## src/rtl/stack_cmd_decoder.sv

```systemverilog
// stack_cmd_decoder
// -----------------------------------------------------------------------------
// Front end of the stack calculator. The four push-buttons are synchronized
// and debounced. The union of all buttons held during one press/release
// episode is collected as a chord. The chord is decoded into one stack opcode.
// That opcode is offered, together with the synchronized switch value, on a
// valid/ready interface to the stack core.
//
// Ports
//   CLK                      system clock, rising-edge
//   RESET_N                  asynchronous active-low reset
//   ButtonUp_unfiltered      raw button0
//   ButtonDown_unfiltered    raw button1
//   ButtonRight_unfiltered   raw button2
//   ButtonLeft_unfiltered    raw button3
//   SWITCH[7:0]              raw operand switches
//   cmd_ready                consumer accepts the pending command
//   cmd_valid                command pending
//   cmd_op[3:0]              decoded opcode (1..8, 0 never issued)
//   cmd_operand[7:0]         switch value latched at chord completion
//   cmd_chord[3:0]           chord {Left,Right,Down,Up} of the pending command
//   chord_err                one-cycle pulse for an unrecognized chord
//   btn_db[3:0]              debounced button levels {Left,Right,Down,Up}
// -----------------------------------------------------------------------------
module stack_cmd_decoder #(
    parameter int DEBOUNCE_CYCLES = 16,
    parameter int CNT_W           = 20
) (
    input  logic       CLK,
    input  logic       RESET_N,
    input  logic       ButtonUp_unfiltered,
    input  logic       ButtonDown_unfiltered,
    input  logic       ButtonRight_unfiltered,
    input  logic       ButtonLeft_unfiltered,
    input  logic [7:0] SWITCH,
    input  logic       cmd_ready,
    output logic       cmd_valid,
    output logic [3:0] cmd_op,
    output logic [7:0] cmd_operand,
    output logic [3:0] cmd_chord,
    output logic       chord_err,
    output logic [3:0] btn_db
);

    // Terminal count: a level change needs DEBOUNCE_CYCLES differing samples.
    localparam logic [CNT_W-1:0] DB_LAST = CNT_W'(DEBOUNCE_CYCLES - 1);

    typedef enum logic [1:0] {
        IDLE,
        COLLECT,
        ISSUE
    } stateT;

    stateT            state;
    stateT            nextState;

    logic [3:0]       btnRaw;
    logic [3:0]       btnMeta;
    logic [3:0]       btnSync;
    logic [7:0]       swMeta;
    logic [7:0]       swSync;
    logic [CNT_W-1:0] dbCnt [4];

    logic [3:0]       chordAcc;
    logic [3:0]       decodedOp;
    logic             chordKnown;
    logic             chordDone;

    assign btnRaw = {ButtonLeft_unfiltered, ButtonRight_unfiltered,
                     ButtonDown_unfiltered, ButtonUp_unfiltered};

    // Two-flop synchronizers for the buttons and the switch bank. The switches
    // are only sampled once the chord is complete. By then they have long been
    // stable, so they get no debouncing.
    always_ff @(posedge CLK or negedge RESET_N) begin
        if (!RESET_N) begin
            btnMeta <= '0;
            btnSync <= '0;
            swMeta  <= '0;
            swSync  <= '0;
        end else begin
            btnMeta <= btnRaw;
            btnSync <= btnMeta;
            swMeta  <= SWITCH;
            swSync  <= swMeta;
        end
    end

    // Per-button debouncer. Any sample that agrees with the current debounced
    // level restarts the count. The level flips only after an unbroken run of
    // DEBOUNCE_CYCLES disagreeing samples, so shorter glitches are ignored.
    always_ff @(posedge CLK or negedge RESET_N) begin
        if (!RESET_N) begin
            btn_db <= '0;
            for (int i = 0; i < 4; i++) begin
                dbCnt[i] <= '0;
            end
        end else begin
            for (int i = 0; i < 4; i++) begin
                if (btnSync[i] == btn_db[i]) begin
                    dbCnt[i] <= '0;
                end else if (dbCnt[i] == DB_LAST) begin
                    btn_db[i] <= ~btn_db[i];
                    dbCnt[i]  <= '0;
                end else begin
                    dbCnt[i] <= dbCnt[i] + 1'b1;
                end
            end
        end
    end

    // Chord-to-opcode table. A result of zero means the chord is not a command.
    function automatic logic [3:0] decodeChord(input logic [3:0] chord);
        case (chord)
            4'b0001: return 4'd1;
            4'b0010: return 4'd2;
            4'b0101: return 4'd3;
            4'b0110: return 4'd4;
            4'b1010: return 4'd5;
            4'b1001: return 4'd6;
            4'b1101: return 4'd7;
            4'b1110: return 4'd8;
            default: return 4'd0;
        endcase
    endfunction

    // The chord is complete when all buttons are released. At that point
    // btn_db adds nothing, so the accumulator alone is the chord.
    assign decodedOp  = decodeChord(chordAcc);
    assign chordKnown = (decodedOp != 4'd0);
    assign chordDone  = (state == COLLECT) && (btn_db == 4'b0000);

    // State register.
    always_ff @(posedge CLK or negedge RESET_N) begin
        if (!RESET_N) begin
            state <= IDLE;
        end else begin
            state <= nextState;
        end
    end

    // Next-state logic. ISSUE never looks at the buttons. An episode that
    // starts during a stall is picked up only if it is still held when IDLE is
    // reached.
    always_comb begin
        nextState = state;
        case (state)
            IDLE: begin
                if (btn_db != 4'b0000) begin
                    nextState = COLLECT;
                end
            end
            COLLECT: begin
                if (btn_db == 4'b0000) begin
                    nextState = chordKnown ? ISSUE : IDLE;
                end
            end
            ISSUE: begin
                if (cmd_ready) begin
                    nextState = IDLE;
                end
            end
            default: nextState = IDLE;
        endcase
    end

    // Output logic. A command is pending exactly while in ISSUE. Reset
    // therefore drops cmd_valid at once.
    always_comb begin
        cmd_valid = (state == ISSUE);
    end

    // Chord accumulation and command capture. Staggered presses are ORed in
    // while any button is still down. The command fields are written only at
    // chord completion, so they stay stable for the whole ISSUE stall.
    always_ff @(posedge CLK or negedge RESET_N) begin
        if (!RESET_N) begin
            chordAcc    <= '0;
            cmd_op      <= '0;
            cmd_operand <= '0;
            cmd_chord   <= '0;
            chord_err   <= 1'b0;
        end else begin
            chord_err <= chordDone && !chordKnown;
            case (state)
                IDLE:    chordAcc <= btn_db;
                COLLECT: chordAcc <= chordDone ? 4'b0000 : (chordAcc | btn_db);
                default: chordAcc <= 4'b0000;
            endcase
            if (chordDone && chordKnown) begin
                cmd_op      <= decodedOp;
                cmd_operand <= swSync;
                cmd_chord   <= chordAcc;
            end
        end
    end

endmodule

```

## config.mk

```make
export PLATFORM = asap7
export DESIGN_NAME = stack_cmd_decoder
export DESIGN_NICKNAME = d
export VERILOG_FILES = /design/src/rtl/stack_cmd_decoder.sv
export SDC_FILE = /design/constraint.sdc
export NUM_CORES = 1
export LEC_CHECK = 0
export ABC_CLOCK_PERIOD_IN_PS = 240
export BUFFER_PORTS_ARGS = -buffer_cell BUFx2_ASAP7_75t_R
export CAP_MARGIN = 10
export CORE_ASPECT_RATIO = 1.2
export CORE_MARGIN = 1.2
export CORE_UTILIZATION = 55
export CORNER = BC
export CTS_CLUSTER_SIZE = 40
export DETAILED_ROUTE_END_ITERATION = 12
export PLACE_DENSITY = 0.9
export SYNTH_ARGS = -nofsm -noshare
export SYNTH_HDL_FRONTEND = slang
export SYNTH_SLANG_ARGS = --single-unit
```

## constraint.sdc

```tcl
# times in ps, capacitances in fF
create_clock -name CLK -period 240 [get_ports CLK]
set_clock_uncertainty 20 [all_clocks]
set_input_delay 0 -clock CLK [delete_from_list [all_inputs] [get_ports CLK]]
set_output_delay 0 -clock CLK [all_outputs]
set_load 1 [all_outputs]
```

## asap7_excerpts/config.mk

```make
# Some lines of asap7/config.mk
# A value set with ?= is a default, which the design's own settings replace.
export DONT_USE_CELLS          = *x1p*_ASAP7* *xp*_ASAP7*
export DONT_USE_CELLS          += SDF* ICG*
export IO_PLACER_H             ?= M4
export IO_PLACER_V             ?= M5
export PLACE_DENSITY ?= 0.60
export MIN_ROUTING_LAYER       ?= M2
export MIN_CLK_ROUTING_LAYER   ?= M4
export MAX_ROUTING_LAYER       ?= M7
```

## asap7_excerpts/tech.lef

```lef
# Some lines of asap7/lef/asap7_tech_1x_201209.lef
LAYER M1
  TYPE ROUTING ;
  DIRECTION VERTICAL ;
  PITCH 0.036 ;
  WIDTH 0.018 ;
END M1
LAYER M2
  TYPE ROUTING ;
  DIRECTION HORIZONTAL ;
  WIDTH 0.018 ;
  PITCH 0.045 0.036 ;
END M2
LAYER M3
  TYPE ROUTING ;
  DIRECTION VERTICAL ;
  PITCH 0.036 ;
  WIDTH 0.018 ;
END M3
LAYER M4
  TYPE ROUTING ;
  DIRECTION HORIZONTAL ;
  PITCH 0.048 ;
  WIDTH 0.024 ;
END M4
LAYER M5
  TYPE ROUTING ;
  DIRECTION VERTICAL ;
  PITCH 0.048 ;
  WIDTH 0.024 ;
END M5
LAYER M6
  TYPE ROUTING ;
  DIRECTION HORIZONTAL ;
  PITCH 0.064 ;
  WIDTH 0.032 ;
END M6
LAYER M7
  TYPE ROUTING ;
  DIRECTION VERTICAL ;
  PITCH 0.064 ;
  WIDTH 0.032 ;
  TYPE ROUTING ;
  DIRECTION VERTICAL ;
END M7
# Some lines of asap7/lef/asap7sc7p5t_28_R_1x_220121a.lef
SITE asap7sc7p5t
  CLASS CORE ;
  SIZE 0.054 BY 0.270 ;
END asap7sc7p5t
```

## asap7_excerpts/setRC.tcl

```tcl
# Some lines of asap7/setRC.tcl
# Resistance in kohm and capacitance in fF, per um of wire. Final timing uses extracted values instead.
set_layer_rc -layer M2 -resistance 4.62311E-02 -capacitance 1.84542E-01
set_layer_rc -layer M3 -resistance 3.63251E-02 -capacitance 1.53955E-01
set_layer_rc -layer M4 -resistance 2.03083E-02 -capacitance 1.89434E-01
set_layer_rc -layer M5 -resistance 1.93005E-02 -capacitance 1.71593E-01
set_layer_rc -layer M6 -resistance 1.18619E-02 -capacitance 1.76146E-01
set_layer_rc -layer M7 -resistance 1.25311E-02 -capacitance 1.47030E-01
set_wire_rc -signal -resistance 3.23151E-02 -capacitance 1.73323E-01
set_wire_rc -clock -resistance 5.13971E-02 -capacitance 1.44549E-01
```

## asap7_excerpts/cells.lib

```liberty
/* Excerpt of the cell library that the flow read, with its values unchanged. Cells: for some kinds
   of gate, the type with the most instances after synthesis (run 1). Some cells of the worst setup
   path after layout (run 1) are included. Delay tables are given for some arcs of that path, cut to
   the rows and columns near its slews and loads. Further tables are examples, with their first few
   index points only. Units and nominal conditions, the same in each file, are given once. Other
   cells, attributes and tables are omitted. */
/* asap7/lib/NLDM/asap7sc7p5t_INVBUF_RVT_FF_nldm_220122.lib.gz */
library (asap7sc7p5t_INVBUF_RVT_FF_nldm_211120) {
  delay_model : table_lookup;
  capacitive_load_unit (1,ff);
  leakage_power_unit : "1pW";
  time_unit : "1ps";
  voltage_unit : "1V";
  input_threshold_pct_fall : 50;
  input_threshold_pct_rise : 50;
  nom_temperature : 0;
  nom_voltage : 0.77;
  output_threshold_pct_fall : 50;
  output_threshold_pct_rise : 50;
  slew_lower_threshold_pct_fall : 10;
  slew_lower_threshold_pct_rise : 10;
  slew_upper_threshold_pct_fall : 90;
  slew_upper_threshold_pct_rise : 90;
  operating_conditions (PVT_0P77V_0C) {
    process : 1;
    temperature : 0;
    voltage : 0.77;
  }
  cell (INVx1_ASAP7_75t_R) {
    area : 0.04374;
    leakage_power () {
      value : 32.6162;
    }
    pin (Y) {
      direction : output;
      function : "!A";
    }
    pin (A) {
      direction : input;
      capacitance : 0.683716;
    }
  }
}
/* asap7/lib/NLDM/asap7sc7p5t_SIMPLE_RVT_FF_nldm_211120.lib.gz */
library (asap7sc7p5t_SIMPLE_RVT_FF_nldm_250407) {
  lu_table_template (delay_template_7x7) {
    variable_1 : input_net_transition;
    variable_2 : total_output_net_capacitance;
  }
  power_lut_template (power_template_7x7) {
    variable_1 : input_transition_time;
    variable_2 : total_output_net_capacitance;
  }
  cell (AND3x1_ASAP7_75t_R) {
    area : 0.08748;
    cell_leakage_power : 64.4823;
    leakage_power () {
      value : 64.4823;
    }
    pin (Y) {
      direction : output;
      function : "(A * B * C)";
      timing () {
        related_pin : "C";
        timing_sense : positive_unate;
        timing_type : combinational;
        cell_rise (delay_template_7x7) {
          index_1 ("10, 20");
          index_2 ("0.72, 1.44, 2.88");
          values ( \
            "17.804, 20.4043, 24.8589", \
            "19.0026, 21.6116, 26.0782" \
          );
        }
      }
    }
    pin (A) {
      direction : input;
      capacitance : 0.653322;
    }
    pin (B) {
      direction : input;
      capacitance : 0.612447;
    }
    pin (C) {
      direction : input;
      capacitance : 0.645417;
    }
  }
  cell (NAND2x1_ASAP7_75t_R) {
    area : 0.08748;
    cell_leakage_power : 73.0228;
    leakage_power () {
      value : 73.0228;
    }
    pin (Y) {
      direction : output;
      function : "(!A) + (!B)";
      timing () {
        related_pin : "B";
        timing_sense : negative_unate;
        timing_type : combinational;
        cell_rise (delay_template_7x7) {
          index_1 ("5, 10, 20, 40");
          index_2 ("0.72, 1.44, 2.88");
          values ( \
            "6.22961, 8.31209, 12.2772", \
            "7.80387, 9.91639, 13.8902", \
            "10.0462, 12.84, 17.2648", \
            "13.3297, 16.99, 22.7989" \
          );
        }
      }
      internal_power () {
        related_pin : "B";
        rise_power (power_template_7x7) {
          index_1 ("5, 10, 20");
          index_2 ("0.72, 1.44, 2.88");
          values ( \
            "0.258992, 0.283162, 0.305277", \
            "0.236216, 0.257186, 0.281577", \
            "0.228164, 0.240709, 0.257539" \
          );
        }
      }
    }
    pin (A) {
      direction : input;
      capacitance : 1.07898;
    }
    pin (B) {
      direction : input;
      capacitance : 1.08055;
    }
  }
  cell (OR3x1_ASAP7_75t_R) {
    area : 0.08748;
    cell_leakage_power : 72.8067;
    leakage_power () {
      value : 72.8067;
    }
    pin (Y) {
      direction : output;
      function : "(A) + (B) + (C)";
    }
    pin (A) {
      direction : input;
      capacitance : 0.653695;
    }
    pin (B) {
      direction : input;
      capacitance : 0.613187;
    }
    pin (C) {
      direction : input;
      capacitance : 0.646268;
    }
  }
  cell (OR3x4_ASAP7_75t_R) {
    area : 0.13122;
    pin (Y) {
      direction : output;
      function : "(A) + (B) + (C)";
      timing () {
        related_pin : "C";
        timing_sense : positive_unate;
        timing_type : combinational;
        cell_fall (delay_template_7x7) {
          index_1 ("10, 20, 40");
          index_2 ("2.88, 5.76, 11.52");
          values ( \
            "35.1063, 38.4922, 43.9326", \
            "36.7885, 40.1743, 45.6113", \
            "40.102, 43.4789, 48.9102" \
          );
        }
      }
    }
    pin (A) {
      direction : input;
      capacitance : 0.654447;
    }
    pin (B) {
      direction : input;
      capacitance : 0.61331;
    }
    pin (C) {
      direction : input;
      capacitance : 0.642274;
    }
  }
  cell (OR5x1_ASAP7_75t_R) {
    area : 0.11664;
    pin (Y) {
      direction : output;
      function : "(A) + (B) + (C) + (D) + (E)";
      timing () {
        related_pin : "A";
        timing_sense : positive_unate;
        timing_type : combinational;
        cell_fall (delay_template_7x7) {
          index_1 ("20, 40, 80");
          index_2 ("1.44, 2.88, 5.76");
          values ( \
            "31.511, 36.6507, 45.1517", \
            "36.5633, 41.723, 50.2192", \
            "43.9722, 49.1674, 57.8134" \
          );
        }
      }
    }
    pin (A) {
      direction : input;
      capacitance : 0.56734;
    }
    pin (B) {
      direction : input;
      capacitance : 0.522478;
    }
    pin (C) {
      direction : input;
      capacitance : 0.520474;
    }
    pin (D) {
      direction : input;
      capacitance : 0.52088;
    }
    pin (E) {
      direction : input;
      capacitance : 0.561649;
    }
  }
}
/* asap7/lib/NLDM/asap7sc7p5t_SEQ_RVT_FF_nldm_220123.lib */
library (asap7sc7p5t_SEQ_RVT_FF_nldm_220123) {
  lu_table_template (delay_template_7x7) {
    variable_1 : input_net_transition;
    variable_2 : total_output_net_capacitance;
  }
  power_lut_template (passive_power_template_7x1) {
    variable_1 : input_transition_time;
  }
  cell (DFFASRHQNx1_ASAP7_75t_R) {
    area : 0.37908;
    leakage_power () {
      value : 190.671;
    }
    pin (QN) {
      direction : output;
      function : "IQN";
      timing () {
        related_pin : "CLK";
        timing_sense : non_unate;
        timing_type : rising_edge;
        cell_fall (delay_template_7x7) {
          index_1 ("10, 20");
          index_2 ("2.88, 5.76, 11.52");
          values ( \
            "48.2945, 57.9249, 73.4601", \
            "51.0991, 60.73, 76.2625" \
          );
        }
      }
    }
    pin (CLK) {
      direction : input;
      capacitance : 0.503152;
      internal_power () {
        when : "(!D * !RESETN * !SETN * !QN)";
        rise_power (passive_power_template_7x1) {
          index_1 ("5, 10");
          values ( \
            "0.3345, 0.32966" \
          );
        }
      }
    }
    pin (D) {
      direction : input;
      capacitance : 0.623429;
    }
    pin (RESETN) {
      direction : input;
      capacitance : 0.802909;
    }
    pin (SETN) {
      direction : input;
      capacitance : 1.16446;
    }
    ff (IQN,IQNN) {
      clear : "!SETN";
      clocked_on : "CLK";
      next_state : "!D";
      preset : "!RESETN";
    }
  }
}
```

## The excerpt's cells in the synthesized netlist (run 1)

Cells by type:

| cell type | number | area (µm²) |
|---|---|---|
| DFFASRHQNx1 | 131 | 49.659 |
| NAND2x1 | 62 | 5.424 |
| AND3x1 | 59 | 5.161 |
| INVx1 | 43 | 1.881 |
| OR3x1 | 22 | 1.925 |
| OR5x1 | 11 | 1.283 |
| OR3x4 | 4 | 0.525 |
| other types (23) | 190 | 20.120 |
| total | 522 | 85.978 |

## Cell delays on the worst setup path of the routed design (run 1)

Loads are pin plus wire capacitance. Wire resistance can move a delay away from a plain table lookup.

| launch | value |
|---|---|
| kind | register to register |
| clock arrival at the launching flip-flop | 61.6 ps |

Arc by arc:

| cell type | timing arc | transitions | input wire delay (ps) | slew at the input (ps) | fanout | output load (fF) | cell delay (ps) | output arrival (ps) |
|---|---|---|---|---|---|---|---|---|
| DFFASRHQNx1 | CLK->QN | rise->fall | 0.0 | 11.7 | 3 | 4.06 | 52.0 | 113.5 |
| OR5x1 | A->Y | fall->fall | 1.6 | 35.3 | 4 | 2.90 | 40.5 | 155.6 |
| OR4x2 | C->Y | fall->fall | 0.3 | 23.4 | 6 | 4.96 | 41.0 | 196.9 |
| OR3x4 | C->Y | fall->fall | 0.8 | 23.0 | 2 | 1.87 | 36.1 | 233.8 |
| NAND2x1 | B->Y | fall->rise | 0.1 | 12.5 | 1 | 0.93 | 9.0 | 242.9 |
| AND3x1 | C->Y | rise->rise | 0.1 | 11.1 | 1 | 1.21 | 19.6 | 262.6 |

| end of the path | value |
|---|---|
| arrival time | 262.8 ps |
| data required time | 265.8 ps |
| setup slack | 3.0 ps |

==> impl_metrics.env, run 1 <==
export IMPL_status="complete, no violations"
export IMPL_cts_clk_slew_worst_paths_ps=13
export IMPL_rrSetupSlack_ps=3
export IMPL_finalNetCount=859
export IMPL_syn_inst=522
export IMPL_cp_required_ps=266
export IMPL_fp_dieW_um=13.8
export IMPL_crit_fanout=6
export IMPL_via_per_inst=6.90
export IMPL_slowest_stage="DFFASRHQNx1"
export IMPL_arrival_ps=263
export IMPL_path_class="flip-flop to flip-flop"
export IMPL_htreeDepth=4
export IMPL_nFillCells=540
export IMPL_post_place_ws_ps=15.2
export IMPL_drc=0
export IMPL_clockBufferDepth=2
export IMPL_maxCapViolations=0
export IMPL_hold_viol=0
export IMPL_tritoncts="built"
export IMPL_period_minus_slack_ps=237
export IMPL_cts_sinks=131
export IMPL_antenna_left=0
export IMPL_power_density_nw_per_um2=14200
export IMPL_synthesis_area_sq_um=86.0
export IMPL_post_dp_cell_area_sq_um=99.9
export IMPL_cp_start_kind="flip-flop"
export IMPL_multi_input_comb_area_sq_um=33.2
export IMPL_crit_end="dbCnt[74]$_DFF_PN0_"
export IMPL_coreArea_sq_um=153
export IMPL_initialDrtViolationCount=175
export IMPL_ys_warn_count=1
export IMPL_report_final_setup_viol=0
export IMPL_crit_chain="OR5x1 -> OR4x2 -> OR3x4 -> NAND2x1 -> AND3x1"
export IMPL_period_share=0.987
export IMPL_avgSynthCellArea_sq_um=0.165
export IMPL_vias=6607
export IMPL_start_util=0.562
export IMPL_relSlewSlack=0.395
export IMPL_area_growth_pct=32.1
export IMPL_synth_top_area_cell="DFFASRHQNx1"
export IMPL_rr_worst_depth=5
export IMPL_drt_pass1_iter_count=4
export IMPL_end_kind="flip-flop"
export IMPL_drive_gt1_frac=0.363
export IMPL_grt_pass1_wl_um=3140
export IMPL_total_power_w=0.00161
export IMPL_max_stage_delay_ps=52
export IMPL_ys_seq_elements=131
export IMPL_overflow=0
export IMPL_peakVddDrop_v=0.00440
export IMPL_grt_setup_unrepaired="false"
export IMPL_crit_start="dbCnt[69]$_DFF_PN0_"
export IMPL_rr_endpoint="dbCnt[74]$_DFF_PN0_"
export IMPL_worst_slew_pin_slew_ps=194
export IMPL_synth_area_leaders="DFFASRHQNx1, NAND2x1, AND3x1"
export IMPL_wl_um=2000
export IMPL_track_usage=0.111
export IMPL_die_area_sq_um=222
export IMPL_wl_per_cell_um=2.09
export IMPL_hp_class="primary input to flip-flop"
export IMPL_post_route_cell_area_sq_um=114
export IMPL_antennaDiodeCount=0
export IMPL_post_cts_resized=0
export IMPL_synth_cell_types=30
export IMPL_fmax_ghz=4.22
export IMPL_regArea_sq_um=49.7
export IMPL_total_leakage_power_nw=58.6
export IMPL_fp_row_count=50
export IMPL_seq_area_frac_synth=0.578
export IMPL_grt_pass1_vias=6144
export IMPL_holdWs_ps=4.04
export IMPL_dp_hpwl_um=1030
export IMPL_portBuffers=36
export IMPL_globalplace_congestion=0.550
export IMPL_io_pin_count=37
export IMPL_r2r_start="dbCnt[69]$_DFF_PN0_"
export IMPL_drv_slew=0
export IMPL_timing_final_ws_setup_ps=3.01
export IMPL_root_buffer="BUFx4"
export IMPL_grt_max_degree=54
export IMPL_synth_top_cell_area_share=0.578
export IMPL_insertion_delay_ps=63
export IMPL_cts_made_buffers=17
export IMPL_die_height_um=16.1
placed cells by master (no fill, tap or decap), types with 5 or more instances in the layout:
cell / synthesis / final
DFFASRHQNx1: 131 / 131
AND2x2: 19 / 19
TIEHIx1: 1 / 131
AND4x1: 15 / 15
OAI21x1: 15 / 15
BUFx10: 0 / 16
AND5x1: 7 / 7
OR5x1: 11 / 11
BUFx8: 0 / 5
AND3x1: 59 / 59
INVx1: 43 / 43
AOI21x1: 8 / 8
OR2x2: 18 / 18
NOR2x1: 8 / 8
OR4x1: 17 / 16
OA21x2: 21 / 21
XOR2x2: 19 / 19
NAND2x1: 62 / 62
BUFx2: 14 / 143
AO21x1: 12 / 12
BUFx3: 1 / 45
OR3x1: 22 / 22
repair_timing:
item                                   4_1_cts  5_1_grt
hold buffers                               107        0
setup buffers                                0        2
endpoints found under the hold margin      144        0
setup endpoints to repair                    0        1
through the flow:
step | std cells | TNS, ps | util
floorplan | 652 | -0.117 | -
global placement | 816 | 0 | 0.653
detailed placement | 816 | 0 | 0.653
CTS | 955 | 0 | 0.741
global route | 957 | 0 | 0.742
finish | 957 | 0 | 0.742
cells in the mapped netlist, drive strengths merged:
library cell  number
AND4              16
OR5               11
AND2              19
OAI21             15
NOR2               8
OR3               26
NAND2             62
OR2               20
OAI22              1
AO22               1
OA21              21
DFFASRHQN        131
AND5               7
XOR2              19
OR4               20
AND3              60
BUF               16
AOI21              8
XNOR2              1
TIEHI              1
INV               43
AO21              12
NAND3              4
worst max-delay path: cells and delay by family (launching register included):
family	cells	cell delay [ps]
flip-flops	1	52
AND/OR/NAND/NOR	5	146
power breakdown:
part / switching [W] / internal [W]
Clock: 0.000347 / 0.000613
Sequential: 0.00000875 / 0.000508
Combinational: 0.0000742 / 0.0000569
Total: 0.000430 / 0.00118
registers in the layout, summed over array words and instances (netlist names):
signal and count:
chord_err 1, cmd_operand 8, swMeta 8, swSync 8
dbCnt 80, state 2, btnSync 4, chordAcc 4
cmd_chord 4, cmd_op 4, btnMeta 4, btn_db 4
routing by layer:
layer	global-route usage	up-vias	wire, um
M1	-	2306	-
M2	0.211	3693	552
M3	0.260	545	1160
M4	0.0237	59	196
M5	0.0399	2	75
M6	0.000282	2	0
M7	0.00457	-	10
kinds of logic (layout without fill, tap and decap cells):
group                  after synthesis  in the layout  synth area share
XOR/XNOR                            20             20            0.0373
flip-flops                         131            131             0.578
other                                1            131          0.000509
AND/OR/NAND/NOR                    253            253             0.277
AO/OA/AOI/OAI                       58             58            0.0716
buffers and inverters               59            264            0.0365
how the worst min path moves through the flow:
stage                     startpoint                   end  slack, ps  cells past startpoint
2_1_floorplan                RESET_N  btnMeta[0]$_DFF_PN0_        -37                      0
3_3_place_gp   ButtonDown_unfiltered  btnMeta[1]$_DFF_PN0_        -19                      1
3_5_place_dp               SWITCH[6]   swMeta[6]$_DFF_PN0_        -19                      1
4_1_cts                    SWITCH[1]   swMeta[1]$_DFF_PN0_        0.2                      8
5_1_grt                    SWITCH[4]   swMeta[4]$_DFF_PN0_          2                      8
6_report                   SWITCH[4]   swMeta[4]$_DFF_PN0_          4                      8
cell type report:
| class | count | area share |
|---|---|---|
| sequential | 131 | 0.437 |
| multi-input combinational | 331 | 0.292 |
| timing repair buffer | 189 | 0.128 |
| tie | 131 | 0.0505 |
| clock buffer | 27 | 0.0462 |
| tap | 100 | 0.0257 |
| inverter | 43 | 0.0166 |
| clock inverter | 5 | 0.00347 |
(Power assumes the default switching activity.)
==> run 2, diff against run 1 <==
--- a/config.mk
+++ b/config.mk
@@ -6,7 +6,7 @@
 export NUM_CORES = 1
 export LEC_CHECK = 0
 export ABC_CLOCK_PERIOD_IN_PS = 240
-export BUFFER_PORTS_ARGS = -buffer_cell BUFx2_ASAP7_75t_R
+export BUFFER_PORTS_ARGS = -buffer_cell BUFx4_ASAP7_75t_R
 export CAP_MARGIN = 10
 export CORE_ASPECT_RATIO = 1.2
 export CORE_MARGIN = 1.2
==> impl_metrics.env, run 2 (same netlist as run 1, synthesis figures left out) <==
export IMPL_worst_slew_pin_slew_ps=187
export IMPL_top_layer="M5"
export IMPL_power_density_nw_per_um2=14000
export IMPL_tritoncts="built"
export IMPL_fp_dieW_um=13.8
export IMPL_period_share=0.991
export IMPL_fmax_ghz=4.21
export IMPL_holdWs_ps=-0.501
export IMPL_die_area_sq_um=222
export IMPL_root_buffer="BUFx4"
export IMPL_cp_top_family="simple AND/OR/NAND/NOR gates"
export IMPL_grt_setup_unrepaired="false"
export IMPL_start_util=0.562
export IMPL_timing_final_ws_setup_ps=2.24
export IMPL_grt_pass1_vias=5948
export IMPL_finalNetCount=844
export IMPL_portBuffers=36
export IMPL_drv_slew=0
export IMPL_crit_chain="OR5x1 -> OR4x2 -> OR5x1 -> NAND2x1 -> AND3x2"
export IMPL_place_inst=816
export IMPL_violations="negative hold slack"
export IMPL_htreeDepth=4
export IMPL_final_core_util=0.741
export IMPL_fp_row_count=50
export IMPL_largest_register="dbCnt"
export IMPL_antenna_left=0
export IMPL_track_usage=0.104
export IMPL_largest_reg_flops=80
export IMPL_max_stage_delay_ps=49
export IMPL_wl_m2_um=522
export IMPL_report_final_setup_viol=0
export IMPL_via_per_inst=6.71
export IMPL_cp_required_ps=267
export IMPL_maxCapViolations=0
export IMPL_final_cell_mix="DFFASRHQNx1, TIEHIx1, BUFx2"
export IMPL_grt_max_degree=54
export IMPL_cts_clk_slew_worst_paths_ps=13
export IMPL_cts_sinks=131
export IMPL_clockBufferDepth=2
export IMPL_drt_pass1_iter_count=4
export IMPL_post_place_ws_ps=6.63
export IMPL_wl_m3_um=1100
export IMPL_antennaDiodeCount=0
export IMPL_io_pin_count=37
export IMPL_hp_class="primary input to async pin"
export IMPL_period_minus_slack_ps=238
export IMPL_drive_gt1_frac=0.354
export IMPL_area_growth_pct=32.0
export IMPL_wl_per_cell_um=1.96
export IMPL_cts_made_buffers=17
export IMPL_coreArea_sq_um=153
export IMPL_total_leakage_power_nw=59.0
export IMPL_vias=6321
export IMPL_crit_top_cell="OR5x1"
export IMPL_crit_fanout=6
export IMPL_drc=0
export IMPL_peakVddDrop_v=0.00510
export IMPL_path_buf_inv=0
export IMPL_total_power_w=0.00159
export IMPL_wl_m4_um=165
export IMPL_hold_viol=1
export IMPL_cp_start_kind="flip-flop"
export IMPL_die_height_um=16.1
export IMPL_nFillCells=587
export IMPL_rr_worst_depth=5
export IMPL_wl_um=1850
export IMPL_grt_pass1_wl_um=2980
export IMPL_end_kind="flip-flop"
export IMPL_initialDrtViolationCount=184
export IMPL_path_class="flip-flop to flip-flop"
export IMPL_arrival_ps=265
export IMPL_final_cells=942
export IMPL_path_depth=5
export IMPL_dp_hpwl_um=1030
export IMPL_globalplace_congestion=0.549
export IMPL_status="finished with violations"
export IMPL_relSlewSlack=0.416
export IMPL_overflow=0
export IMPL_insertion_delay_ps=63
export IMPL_slowest_stage="DFFASRHQNx1"
run 2: final timing paths:
check                                             to            startpoint  slack (ps)
worst max-delay path             dbCnt[76]$_DFF_PN0_   dbCnt[68]$_DFF_PN0_           2
min in group CLK                btnMeta[0]$_DFF_PN0_   ButtonUp_unfiltered           5
worst max register to register   dbCnt[76]$_DFF_PN0_   dbCnt[68]$_DFF_PN0_           2
max in group asynchronous       state[1]$_DFFE_PN0P_               RESET_N          95
worst min-delay path             dbCnt[50]$_DFF_PN0_               RESET_N        -0.5
worst min register to register  btnSync[1]$_DFF_PN0_  btnMeta[1]$_DFF_PN0_          10
run 2: worst register-to-register path, stage delays in order, from the launching register on:
cell         delay [ps]
DFFASRHQNx1          49
OR5x1                43
OR4x2                42
OR5x1                34
NAND2x1              11
AND3x2               21
run 2: timing repair:
item / in CTS / in global routing
endpoints found under the hold margin: 144 / 0
hold buffers: 94 / 0
setup endpoints to repair: 0 / 1
resized for setup: 0 / 2
setup buffers: 0 / 0
run 2: final cells by class:
class                           count  area [sq um]  share of cell area
Clock buffer                       27          5.19              0.0457
Clock inverter                      5         0.408             0.00360
Inverter                           43          1.88              0.0166
Multi-Input combinational cell    331          33.2               0.292
Sequential cell                   131          49.7               0.438
Tap cell                          100          2.92              0.0257
Tie cell                          131          5.73              0.0505
Timing Repair Buffer              174          14.5               0.128
run 2: routing by layer:
layer,vias up,track usage
M5,0,0.0352
M3,495,0.249
M4,53,0.0230
M7,-,0
M6,0,0
M2,3497,0.197
M1,2276,-
run 2: metrics by stage:
step	hold slack [ps]	TNS [ps]	area, sq um
finish	-0.501	0	113
global route	2.12	0	113
CTS	3.09	0	113
detailed placement	-13.7	0	101
global placement	-13.7	0	101
floorplan	-36.9	-0.117	91.7
run 2: power by group:
group          internal, W  total [W]  leakage [nW]  switching, W
logic            0.0000566   0.000129          40.3     0.0000720
clock network     0.000604   0.000946          5.14      0.000342
registers         0.000508   0.000517          13.6    0.00000939
total              0.00117    0.00159          59.0      0.000423
==> run 3, diff against run 2 <==
--- a/config.mk
+++ b/config.mk
@@ -5,7 +5,7 @@
 export SDC_FILE = /design/constraint.sdc
 export NUM_CORES = 1
 export LEC_CHECK = 0
-export ABC_CLOCK_PERIOD_IN_PS = 240
+export ABC_CLOCK_PERIOD_IN_PS = 283
 export BUFFER_PORTS_ARGS = -buffer_cell BUFx4_ASAP7_75t_R
 export CAP_MARGIN = 10
 export CORE_ASPECT_RATIO = 1.2
@@ -14,7 +14,8 @@
 export CORNER = BC
 export CTS_CLUSTER_SIZE = 40
 export DETAILED_ROUTE_END_ITERATION = 12
-export PLACE_DENSITY = 0.9
+export PLACE_DENSITY = 0.87
+export RECOVER_POWER = 100
 export SYNTH_ARGS = -nofsm -noshare
 export SYNTH_HDL_FRONTEND = slang
 export SYNTH_SLANG_ARGS = --single-unit
==> constraint.sdc (replaced) <==
# times in ps, capacitances in fF
create_clock -name CLK -period 283 [get_ports CLK]
set_clock_uncertainty 20 [all_clocks]
set_input_delay 0 -clock CLK [delete_from_list [all_inputs] [get_ports CLK]]
set_output_delay 0 -clock CLK [all_outputs]
set_load 1 [all_outputs]
==> impl_metrics.env, run 3 (same netlist as run 1, synthesis figures left out) <==
export IMPL_vias=5930
export IMPL_cp_start_kind="flip-flop"
export IMPL_die_area_sq_um=222
export IMPL_largest_register="dbCnt"
export IMPL_insertion_delay_ps=62
export IMPL_post_cts_resized=0
export IMPL_holdWs_ps=6.70
export IMPL_intPower_w=0.000914
export IMPL_grt_pass1_vias=5642
export IMPL_grt_pass1_wl_um=2680
export IMPL_via_per_inst=6.55
export IMPL_max_stage_delay_ps=57
export IMPL_end_kind="flip-flop"
export IMPL_globalplace_congestion=0.551
export IMPL_wl_per_cell_um=1.76
export IMPL_drt_pass1_iter_count=4
export IMPL_drive_gt1_frac=0.319
export IMPL_largest_reg_flops=80
export IMPL_final_cell_mix="DFFASRHQNx1, TIEHIx1, BUFx2"
export IMPL_portBuffers=36
export IMPL_root_buffer="BUFx4"
export IMPL_drc=0
export IMPL_htreeDepth=4
export IMPL_r2r_start="dbCnt[60]$_DFF_PN0_"
export IMPL_post_dp_cell_area_sq_um=97.5
export IMPL_crit_fanout=9
export IMPL_wl_um=1590
export IMPL_crit_top_cell="OR5x1"
export IMPL_multi_input_comb_area_sq_um=33.1
export IMPL_drv_slew=0
export IMPL_wl_m2_um=507
export IMPL_grt_max_degree=95
export IMPL_worst_slew_pin_slew_ps=310
export IMPL_wl_m3_um=910
export IMPL_p_sw_frac=0.286
export IMPL_pwr_share_comb=0.075
export IMPL_status="complete, no violations"
export IMPL_initialDrtViolationCount=85
export IMPL_final_core_util=0.715
export IMPL_regArea_sq_um=49.7
export IMPL_power_switching_w=0.000367
export IMPL_report_final_setup_viol=0
export IMPL_io_pin_count=37
export IMPL_overflow=0
export IMPL_start_util=0.562
export IMPL_grt_setup_unrepaired="false"
export IMPL_cts_made_buffers=17
export IMPL_nFillCells=665
export IMPL_maxCapViolations=0
export IMPL_cp_required_ps=311
export IMPL_coreArea_sq_um=153
export IMPL_timing_setup_tns_ps=0
export IMPL_crit_start="dbCnt[60]$_DFF_PN0_"
export IMPL_antennaDiodeCount=0
export IMPL_finalNetCount=807
export IMPL_worstHoldStart="ButtonUp_unfiltered"
export IMPL_period_minus_slack_ps=261
export IMPL_tritoncts="built"
export IMPL_hp_class="primary input to flip-flop"
export IMPL_arrival_ps=289
export IMPL_wl_m4_um=142
export IMPL_fp_dieW_um=13.8
export IMPL_hold_viol=0
export IMPL_total_leakage_power_nw=52.7
export IMPL_fp_row_count=50
export IMPL_post_route_cell_area_sq_um=110
export IMPL_track_usage=0.0919
export IMPL_peakVddDrop_v=0.00379
export IMPL_crit_chain="OR5x1 -> OR5x1 -> OR3x1 -> XOR2x2 -> AND2x2"
export IMPL_fmax_ghz=3.83
export IMPL_power_density_nw_per_um2=11700
export IMPL_cts_clk_slew_worst_paths_ps=11
export IMPL_cts_sinks=131
export IMPL_clockBufferDepth=2
export IMPL_p_clk_frac=0.581
export IMPL_dp_hpwl_um=952
export IMPL_area_growth_pct=27.4
export IMPL_seq_power_share=0.345
export IMPL_die_height_um=16.1
export IMPL_period_share=0.924
export IMPL_slowest_stage="OR5x1"
export IMPL_path_class="flip-flop to flip-flop"
export IMPL_relSlewSlack=0.0315
export IMPL_antenna_left=0
==> run 3: changes by cell type in the layout (fill, tap and decap cells not counted), moves of 2 or more <==
cell,previous run,this run
BUFx2,95,103
BUFx8,6,2
OR4x2,4,2
INVx5,0,4
BUFx3,42,0
OR4x1,16,18
BUFx6f,2,0
==> run 3: power groups by stage <==
stage	registers, W	logic (W)	clock network, W
CTS	0.000441	0.0000925	0.000741
global route	0.000442	0.000101	0.000772
floorplan	0.000449	0.0000422	0
global placement	0.000450	0.0000632	0
detailed placement	0.000450	0.0000641	0
finish	0.000442	0.0000957	0.000744
==> run 3: area by class of cell <==
| cell class | count | area share |
|---|---|---|
| Sequential cell | 131 | 0.453 |
| Multi-Input combinational cell | 331 | 0.302 |
| Timing Repair Buffer | 137 | 0.101 |
| Tie cell | 131 | 0.0523 |
| Clock buffer | 23 | 0.0395 |
| Tap cell | 100 | 0.0266 |
| Inverter | 43 | 0.0172 |
| Clock inverter | 9 | 0.00759 |
==> run 3: metal layers <==
metal	global-route usage	part of all wire	vias to the layer above
M5	0.0247	0.019	0
M4	0.0270	0.089	36
M7	0	0	-
M3	0.208	0.57	380
M1	-	-	2202
M2	0.186	0.32	3312
M6	0	0	0
==> run 3: path summary, 6_finish.rpt <==
kind                                   endpoint  slack, ps  cells past startpoint
setup / recovery            dbCnt[79]$_DFF_PN0_         22                      5
hold / removal             btnMeta[0]$_DFF_PN0_          7                      8
setup reg to reg            dbCnt[79]$_DFF_PN0_         22                      5
hold reg to reg             swSync[4]$_DFF_PN0_          8                      1
max in group asynchronous   dbCnt[71]$_DFF_PN0_        123                      7
min in group asynchronous   dbCnt[57]$_DFF_PN0_         22                      8
==> run 3: critical path: cells and delay by family, from the launching register on <==
family        cells  cell delay, ps
xor+xnor          1              27
flops             1              54
simple gates      4             145
==> run 3: stage by stage <==
step                      setup WS (ps)  std cells  total power [W]
after floorplan                    40.1        652         0.000491
after global placement             31.7        777         0.000513
after detailed placement           25.8        777         0.000514
after CTS                          22.0        905          0.00127
after global routing               15.0        905          0.00132
final                              21.6        905          0.00128
==> run 3: what timing repair did <==
item / CTS / global route
setup buffers: 0 / 0
endpoints found under the hold margin: 144 / 0
hold buffers: 96 / 0
